--- src/rtl/par_to_ser_tx.sv ---
// -----------------------------------------------------------------------------
// par_to_ser_tx
//   TX PHY serializer that sits directly after the 2:1 byte mux. It loads one
//   symbol per WIDTH-cycle slot and shifts it out MSB-first, one bit per clk.
//   After reset it sends SYNC_COUNT idle (COM) symbols before it accepts any
//   data. In normal operation, a slot with no byte offered carries IDLE_SYMBOL.
//
// Ports
//   clk        in   1      single clock, posedge
//   reset      in   1      asynchronous active-low reset (0 = in reset)
//   data_in    in   WIDTH  byte from the upstream mux
//   valid_in   in   1      data_in holds a byte to send
//   ready_out  out  1      load slot open; byte moves when valid_in && ready_out
//   data_out   out  1      serial bit, MSB of the current symbol first
//   is_data    out  1      current symbol is a data byte, not idle
//   sync_done  out  1      sync phase complete; held until the next reset
// -----------------------------------------------------------------------------
module par_to_ser_tx #(
  parameter int unsigned       WIDTH       = 8,
  parameter logic [WIDTH-1:0]  IDLE_SYMBOL = 8'hBC,
  parameter int unsigned       SYNC_COUNT  = 4
) (
  input  logic             clk,
  input  logic             reset,
  input  logic [WIDTH-1:0] data_in,
  input  logic             valid_in,
  output logic             ready_out,
  output logic             data_out,
  output logic             is_data,
  output logic             sync_done
);

  localparam int unsigned      CNT_W     = (WIDTH > 1) ? $clog2(WIDTH) : 1;
  localparam int unsigned      SYNC_W    = $clog2(SYNC_COUNT + 1);
  localparam logic [CNT_W-1:0] LAST_BIT  = CNT_W'(WIDTH - 1);
  localparam logic [SYNC_W-1:0] SYNC_LAST = SYNC_W'(SYNC_COUNT);

  typedef enum logic {
    SYNC,
    ACTIVE
  } state_t;

  state_t            state, state_next;
  logic [CNT_W-1:0]  bit_cnt, bit_cnt_next;
  logic [SYNC_W-1:0] sync_cnt, sync_cnt_next;
  logic [WIDTH-1:0]  shreg, shreg_next;
  logic              is_data_next;
  logic              sync_done_next;
  logic              load;
  logic [SYNC_W-1:0] sync_cnt_inc;

  // The slot boundary: the last bit of the current symbol is on the line, so
  // the coming edge loads the next symbol. Reset value WIDTH-1 makes the first
  // edge after release a load.
  assign load         = (bit_cnt == LAST_BIT);
  assign sync_cnt_inc = sync_cnt + SYNC_W'(1);

  // Purely a decode of registered state, so upstream never sees a path from
  // its own valid_in back into ready_out.
  assign ready_out = (state == ACTIVE) && load;

  // Register output: no combinational path from the inputs to the line.
  assign data_out  = shreg[WIDTH-1];

  // ---------------------------------------------------------------------------
  // Next-state logic
  // ---------------------------------------------------------------------------
  always_comb begin
    // NOTE: every signal written here gets a default first, so no path through
    // the block leaves one unassigned and no latch is inferred.
    state_next     = state;
    sync_cnt_next  = sync_cnt;
    sync_done_next = sync_done;
    is_data_next   = is_data;
    shreg_next     = shreg << 1;
    bit_cnt_next   = load ? '0 : bit_cnt + CNT_W'(1);

    if (load) begin
      unique case (state)
        SYNC: begin
          shreg_next   = IDLE_SYMBOL;
          is_data_next = 1'b0;
          // sync_cnt saturates: once it reaches SYNC_COUNT the FSM has left
          // SYNC for good, so it never counts past the limit.
          if (sync_cnt != SYNC_LAST) begin
            sync_cnt_next = sync_cnt_inc;
          end
          if (sync_cnt_inc == SYNC_LAST) begin
            state_next     = ACTIVE;
            sync_done_next = 1'b1;
          end
        end
        ACTIVE: begin
          // An empty slot is filled with idle and consumes nothing upstream.
          if (valid_in) begin
            shreg_next   = data_in;
            is_data_next = 1'b1;
          end else begin
            shreg_next   = IDLE_SYMBOL;
            is_data_next = 1'b0;
          end
        end
        default: begin
          state_next = SYNC;
        end
      endcase
    end
  end

  // ---------------------------------------------------------------------------
  // State registers
  // ---------------------------------------------------------------------------
  always_ff @(posedge clk or negedge reset) begin
    if (!reset) begin
      state     <= SYNC;
      bit_cnt   <= LAST_BIT;
      sync_cnt  <= '0;
      shreg     <= '0;
      is_data   <= 1'b0;
      sync_done <= 1'b0;
    end else begin
      // NOTE: non-blocking assignments so all registers update from the same
      // pre-edge values, independent of statement order.
      state     <= state_next;
      bit_cnt   <= bit_cnt_next;
      sync_cnt  <= sync_cnt_next;
      shreg     <= shreg_next;
      is_data   <= is_data_next;
      sync_done <= sync_done_next;
    end
  end

endmodule

--- config.mk ---
export PLATFORM = asap7
export DESIGN_NAME = par_to_ser_tx
export DESIGN_NICKNAME = d
export VERILOG_FILES = /design/src/rtl/par_to_ser_tx.sv
export SDC_FILE = /design/constraint.sdc
export NUM_CORES = 1
export LEC_CHECK = 0
export ABC_AREA = 1
export BUFFER_PORTS_ARGS = -buffer_cell BUFx2_ASAP7_75t_R
export CAP_MARGIN = 20
export CORE_MARGIN = 0.75
export CORE_UTILIZATION = 54
export CORNER = TC
export DETAILED_ROUTE_END_ITERATION = 6
export PLACE_DENSITY = 0.78
export SETUP_SLACK_MARGIN = 10.0
export SLEW_MARGIN = 0
export SYNTH_ARGS = -nofsm -noshare
export SYNTH_HDL_FRONTEND = slang
export SYNTH_SLANG_ARGS = --single-unit
--- constraint.sdc ---
# times in ps, capacitances in fF
create_clock -name clk -period 200 [get_ports clk]
set_input_delay 20 -clock clk [delete_from_list [all_inputs] [get_ports clk]]
set_output_delay 20 -clock clk [all_outputs]
set_load 1 [all_outputs]
==> flow_summary.ini, run 1 <==
[cells_and_area]
diodes = 0
fin_cells = 154
final_util_pct = 82.8
drive_gt1_share_pct = 48.4
nets = 134
areaGrowthSynthToFinish_pct = 44.4

[placement]
port_buffers = 14
dp_cells = 130
hpwl_um = 126
routabilityCongestion = 0.471

[critical_path]
cpMaxStageDelayCell = DFFASRHQNx1
cp_top_family = flip-flops
critPathMaxStageDelay_ps = 73
crit_path_start_kind = register
crit_buf_inv = 1
crit_arrival_ps = 191
cp_cell_sequence = NOR2x2 > NAND2x2 > NOR2x1 > BUFx3
cp-end-kind = output pin
path_class = register to output pin
worst_ep_required_time_ps = 180
cp_max_fo = 4

[status]
violations = setup timing
outcome = complete, but fails checks

[synth]
ys_warn_count = 1
netlist_area_um2 = 11.2
syn_area_per_cell_um2 = 0.173
syn-instance-count = 65
yosysSeqAreaShare_pct = 57.3
ys_ff_latch = 17
synth_cell_types = 18

[sta]
slew_violations = 0
fin_skew_ps = 3.43
rsz0062_at_grt = true
final.setup.worst_slack_ps = -10.5
fin_crit_sh_pct = 105
max_slew_margin_pct = 80.9
setup_tns_ps = -22.0
clock.fmax_mhz = 4750
tightest_slew_ps = 61.1
setup_viol = 8
period_needed_ps = 211
hold_ws_ps = 5.86
hold_viol_final = 0

[pwr]
p_per_area_nw_per_um2 = 8870
ir_drop_uv = 6510
leakagePower_nw = 13.1

[clock_network]
tritoncts = built
cts-buffers-inserted = 3
insertion_delay_ps = 43
cts_root_buffer = BUFx2
htreeDepth = 1
clk_pin_slew_ps = 28
cts_num_sinks = 17
max-clock-path-buffers = 2

[detailed_routing]
antenna_left = 0
drt-initial-drc-count = 0
routedWlPerCell_um = 1.25
routed_wl_um = 192
drtPass1Iterations = 1
vias = 784
route.detailed.drc = 0
vias_per_cell = 5.09

[global_routing]
grt_pass1_wl_um = 306
grt_pass1_vias = 744
gr-total-overflow = 0
grt_use_total_pct = 6.86
grt_max_degree = 15

[floorplanning]
die_x_um = 6.06
die_height_um = 6.06
start_util_pct = 57.4
row_count = 16
core_area_um2 = 19.6
io_pins = 15
die_area_um2 = 36.7

[job]
maxCapViolCount = 0

[hold_path]
hold_class = primary input to register
-- through the flow --
step	power [mW]	instance area (um2)	setup WS [ps]
final	0.144	16.2	-10.5
after global routing	0.149	16.2	-17.2
after CTS	0.144	15.8	-6.24
after detailed placement	0.0926	14.2	1.42
after global placement	0.0924	14.2	8.28
after floorplan	0.0862	11.9	7.80
-- cells in the mapped netlist --
| cell type | instances | area share [%] |
|---|---|---|
| AND2x2 | 2 | 1.6 |
| AND2x6 | 1 | 1.6 |
| AND3x1 | 1 | 0.78 |
| AO21x1 | 2 | 1.6 |
| AOI21x1 | 2 | 2.1 |
| DFFASRHQNx1 | 17 | 57 |
| INVx1 | 8 | 3.1 |
| INVx8 | 1 | 1.3 |
| NAND2x1 | 7 | 5.4 |
| NAND2x2 | 2 | 2.6 |
| NAND3x1 | 1 | 1.4 |
| NOR2x1 | 5 | 3.9 |
| NOR2x2 | 2 | 2.6 |
| OA21x2 | 6 | 5.4 |
| OAI21x1 | 2 | 2.1 |
| OAI22x1 | 2 | 2.6 |
| TIEHIx1 | 1 | 0.39 |
| XOR2x2 | 3 | 4.3 |
-- sequential cells by signal, summed over array words and instances, names as in the netlist --
signal and flops:
sync_done 1, bit_cnt 3, is_data 1, sync_cnt 3
shreg 8, state 1
-- kinds of logic (layout without fill, tap and decap cells) --
logic type                Yosys count  count (layout)  synth area share, %
and+or+nand+nor                    21              21                 19.8
AOI/OAI and AO/OA                  14              14                 13.7
other                               1              17                0.389
DFF                                17              17                 57.3
xor gates and xnor gates            3               3                 4.28
buffers and inverters               9              50                 4.41
-- routing by layer --
metal,vias up,track usage (%),wire length [um]
M1,299,-,-
M4,10,2.17,17
M6,0,0,0
M2,425,15.4,69
M3,50,13.9,99
M5,0,2.26,5
M7,-,0,0
-- power breakdown --
part           switching (mW)  internal, mW  total (mW)
logic                 0.00819       0.00894      0.0171
clock network          0.0291        0.0204      0.0495
registers             0.00124        0.0761      0.0773
total                  0.0385         0.105       0.144
-- path summary, 6_finish.rpt --
path	from	to	slack, ps	cells after the start
setup reg to reg	bit_cnt[0]	sync_cnt[2]	-4	6
max in group asynchronous	reset	shreg[5]	128	5
setup / recovery	bit_cnt[1]	ready_out	-11	4
min in group asynchronous	reset	bit_cnt[1]	13	4
hold / removal	data_in[0]	shreg[0]	6	3
hold reg to reg	shreg[0]	shreg[1]	54	1
-- tightest hold or removal path, delay by kind of cell --
kind | cells | cell delay, ps
buffers and inverters | 2 | 32
and+or+nand+nor | 1 | 15
-- cell usage in the layout (no fill, tap or decap), drive strengths merged --
cell type,n
DFFASRHQN,17
NAND3,1
OAI21,2
AND2,3
BUF,41
INV,9
AND3,1
OA21,6
TIEHI,17
OAI22,2
NOR2,7
XOR2,3
AO21,2
AOI21,2
NAND2,9
-- layout make-up --
cell class,count,area [um2]
flip-flops and latches,17,6.44
multi-input cells,38,4.39
fillers,77,3.37
repair buffers,37,2.93
well taps,32,0.933
tie cells,17,0.744
inverters,9,0.496
clock buffers,4,0.292
-- timing repair --
action | CTS | global route
pin swaps | 2 | 4
cloned | 0 | 0
endpoints found under the setup margin | 9 | 13
hold buffers | 12 | 0
resized for setup | 1 | 1
setup buffers | 5 | 4
endpoints found under the hold margin | 25 | 0
No activity file was read; power rests on OpenSTA's default activity.
==> run 2, diff against run 1 <==
--- a/constraint.sdc
+++ b/constraint.sdc
@@ -4,2 +4,2 @@
 set_output_delay 20 -clock clk [all_outputs]
-set_load 1 [all_outputs]
+set_load 5 [all_outputs]
==> flow_summary.ini, run 2 (synthesis results as in run 1) <==
[hold_path]
min_from = data_in[0]
whs_path_depth = 3
hold_class = primary input to register
holdPathEnd = shreg[0]

[sta]
max_slew_margin_pct = 80.7
hold_viol_final = 0
setup_viol = 11
slew_violations = 0
setup_tns_ps = -84.0
rsz0062_at_grt = true
fin_crit_sh_pct = 106
final.setup.worst_slack_ps = -11.3
clock.fmax_mhz = 4730
period_needed_ps = 211
tightest_slew_ps = 61.7
fin_skew_ps = 3.77
hold_ws_ps = 1.91

[cells_and_area]
layout_commonest_cell = BUFx2
drive_gt1_share_pct = 48.8
fin_cells = 157
final_util_pct = 85.6
nets = 137
top_register = shreg
mostFrequentLayoutCells = 28 x BUFx2, 17 x DFFASRHQNx1, 17 x TIEHIx1, 11 x BUFx3, 8 x INVx1
seqCellArea_um2 = 6.44
diodes = 0
final_cell_area_um2 = 16.8
areaGrowthSynthToFinish_pct = 49.3
top_regs = shreg x8, bit_cnt x3, sync_cnt x3
largest_reg_flops = 8
nFillCells = 68
multi_input_area_um2 = 4.26

[critical_path]
worst_ep_required_time_ps = 180
cp_cell_sequence = NOR2x2 > NAND2x2 > NOR2x1 > BUFx3
r2r-end = shreg[5]
reg2reg_slack_ps = -10
crit_path_start_kind = register
reg2regPathDepth = 5
crit_buf_inv = 1
path_class = register to output pin
critPathMaxStageDelay_ps = 72
cp-end-kind = output pin
cpMaxStageDelayCell = DFFASRHQNx1
cp_top_family = flip-flops
cp_max_fo = 2
crit_arrival_ps = 191
worstReg2RegStart = bit_cnt[0]

[global_routing]
grt_pass1_wl_um = 333
grt_pass1_vias = 765
grt_max_degree = 15
grt_use_total_pct = 7.68
gr-total-overflow = 0

[floorplanning]
die_x_um = 6.06
core_area_um2 = 19.6
io_pins = 15
die_area_um2 = 36.7
die_height_um = 6.06
row_count = 16
start_util_pct = 57.4

[detailed_routing]
vias_per_cell = 4.99
antenna_left = 0
wl_m3_um = 114
wl_m2_um = 73
vias = 784
drt-initial-drc-count = 7
routedWlPerCell_um = 1.36
routed_wl_um = 213
wl_m4_um = 14
route.detailed.drc = 0
topRoutingLayerUsed = M5
drtPass1Iterations = 2

[placement]
hpwl_um = 119
pre_cts_ws_ps = 2.31
port_buffers = 14
routabilityCongestion = 0.472
dp_cells = 130
placed_cell_area_um2 = 14.2

[clock_network]
cts_num_sinks = 17
cts_root_buffer = BUFx2
htreeDepth = 1
max-clock-path-buffers = 2
clk_pin_slew_ps = 31
insertion_delay_ps = 45
tritoncts = built
cts-buffers-inserted = 3

[pwr]
leakagePower_nw = 14.9
total_power_uw = 164
p_per_area_nw_per_um2 = 9780
ir_drop_uv = 4620

[status]
outcome = complete, but fails checks
violations = setup timing

[job]
maxCapViolCount = 0
## run 2: cell count changes in the layout (fill, tap and decap cells not counted), sizes merged
cell	delta
BUF	+3
## run 2: worst max-delay path by stage
stage	start	end	slack [ps]	cells past startpoint
after global placement	bit_cnt[1]	shreg[3]	8	4
after CTS	bit_cnt[0]	ready_out	-10	4
after global routing	bit_cnt[0]	ready_out	-17	4
after detailed placement	bit_cnt[1]	shreg[4]	2	4
after floorplan	bit_cnt[0]	shreg[2]	8	4
final	bit_cnt[0]	ready_out	-11	4
## run 2: where the power goes
group,switching (mW),internal (mW),total (mW)
Combinational,0.00930,0.00897,0.0183
Clock,0.0322,0.0364,0.0686
Sequential,0.00124,0.0760,0.0772
## run 2: cell type report
type	count	area share (%)
flip-flops and latches	17	38.4
repair buffers	40	20.8
clock buffers	4	2.52
tie cells	17	4.43
well taps	32	5.56
inverters	9	2.95
multi-input cells	38	25.4
## run 2: repair_timing
item / CTS / global route
endpoints found under the hold margin: 25 / 0
hold buffers: 12 / 0
gates cloned: 0 / 0
setup buffers: 8 / 3
gates resized for setup: 3 / 3
endpoints found under the setup margin: 8 / 15
pin swaps: 6 / 5
## run 2: layer usage
metal	global-route usage, %	up-vias
M7	0	-
M6	0	0
M5	3.76	0
M4	1.93	13
M3	15.6	43
M2	16.6	423
M1	-	305
## run 2: worst min-delay path, stage by stage
cell and delay, ps:
BUFx2 15, BUFx2 17, AND3x1 15
==> run 3, diff against run 2 <==
- CORE_UTILIZATION: 54 -> 49
- PLACE_DENSITY: 0.78 -> 0.75
- clock period: 200 -> 190 ps (I/O delays scaled with it)
==> flow_summary.ini, run 3 (synthesis results as in run 1) <==
[hold_path]
whs_path_depth = 4
hold_class = primary input to register

[floorplanning]
die_area_um2 = 39.6
die_x_um = 6.29
core_area_um2 = 21.8
row_count = 17
io_pins = 15
start_util_pct = 51.5
die_height_um = 6.29

[sta]
final.setup.worst_slack_ps = -20.1
period_needed_ps = 210
max_slew_margin_pct = 80.8
setup_viol = 13
slew_violations = 0
hold_ws_ps = 4.33
hold_viol_final = 0
fin_crit_sh_pct = 111
tightest_slew_ps = 61.4
clock.fmax_mhz = 4760
fin_skew_ps = 3.84
rsz0062_at_grt = true

[critical_path]
cp-end-kind = output pin
cp-endpoint = ready_out
crit_start = bit_cnt[0]
cp_max_fo = 3
crit_arrival_ps = 191
crit_path_start_kind = register
r2r-end = sync_cnt[1]
worst_ep_required_time_ps = 171
path_class = register to output pin
worstReg2RegStart = bit_cnt[0]
reg2reg_slack_ps = -20
reg2regPathDepth = 6

[clock_network]
tritoncts = built
clk_pin_slew_ps = 29
htreeDepth = 1
cts_root_buffer = BUFx2
insertion_delay_ps = 44
cts_num_sinks = 17
cts-buffers-inserted = 3
max-clock-path-buffers = 2

[detailed_routing]
drt-initial-drc-count = 5
routed_wl_um = 202
routedWlPerCell_um = 1.26
vias = 749
vias_per_cell = 4.68
route.detailed.drc = 0
antenna_left = 0
drtPass1Iterations = 3

[cells_and_area]
largest_reg_flops = 8
areaGrowthSynthToFinish_pct = 52.5
top_regs = shreg x8, bit_cnt x3, sync_cnt x3
mostFrequentLayoutCells = 29 x BUFx2, 17 x DFFASRHQNx1, 17 x TIEHIx1, 10 x BUFx3, 8 x INVx1
top_register = shreg
drive_gt1_share_pct = 52.4
nets = 138
layout_commonest_cell = BUFx2
diodes = 0

[pwr]
ir_drop_uv = 4850
leakagePower_nw = 15.4
total_power_uw = 156
p_per_area_nw_per_um2 = 9090

[placement]
port_buffers = 14
pre_cts_ws_ps = -1.48
hpwl_um = 124
routabilityCongestion = 0.463

[global_routing]
grt_use_total_pct = 6.25
grt_pass1_vias = 779
grt_pass1_wl_um = 323
gr-total-overflow = 0
grt_max_degree = 15

[job]
maxCapViolCount = 0

[status]
violations = setup timing
outcome = complete, but fails checks
-- run 3: worst min-delay path by stage --
stage                     startpoint          end  slack [ps]
after floorplan                reset   bit_cnt[0]          -8
after global placement         reset  sync_cnt[0]          31
after detailed placement       reset    sync_done          31
after CTS                 data_in[0]     shreg[0]           4
after global routing      data_in[1]     shreg[1]           3
final                     data_in[1]     shreg[1]           4
-- run 3: report_power, final --
group          switching [mW]  leakage [nW]  internal [mW]  total (mW)
combinational         0.00978          12.2         0.0103      0.0201
sequential            0.00175          3.01         0.0800      0.0818
clock                  0.0325         0.273         0.0215      0.0540
-- run 3: critical path, cell delays in order (launching register included) --
cell and delay, ps:
DFFASRHQNx1 72, NOR2x2 24, NAND2x2 16, NOR2x1 11
BUFx3 24
-- run 3: area by class of cell --
class                   instances  area [um2]
clock buffers                   4       0.292
fillers                        97        4.67
inverters                       9       0.496
multi-input cells              38        4.49
flip-flops and latches         17        6.44
well taps                      34       0.991
tie cells                      17       0.744
repair buffers                 41        3.69
-- run 3: repair_timing --
item	in CTS	in global routing
pin swaps	10	6
resized for setup	1	10
hold buffers	12	0
setup buffers	5	4
endpoints found under the setup margin	12	15
hold endpoints to repair	25	0
-- run 3: layer usage --
layer	track usage (%)	wire, um	part of all wire (%)
M4	2.08	18	8.9
M5	1.83	5	2.5
M7	0	0	0
M6	0	0	0
M2	13.7	75	37
M3	12.8	102	50
-- run 3: stage by stage --
stage / TNS, ps / util, % / instances / instance area, um2
after global routing: -252 / 78.6 / 160 / 17.1
after floorplan: -11.0 / - / 81 / 11.9
final: -165 / 78.6 / 160 / 17.1
after detailed placement: -5.88 / 66.4 / 135 / 14.5
after CTS: -55.7 / 74.1 / 156 / 16.2
after global placement: 0 / 66.4 / 135 / 14.5
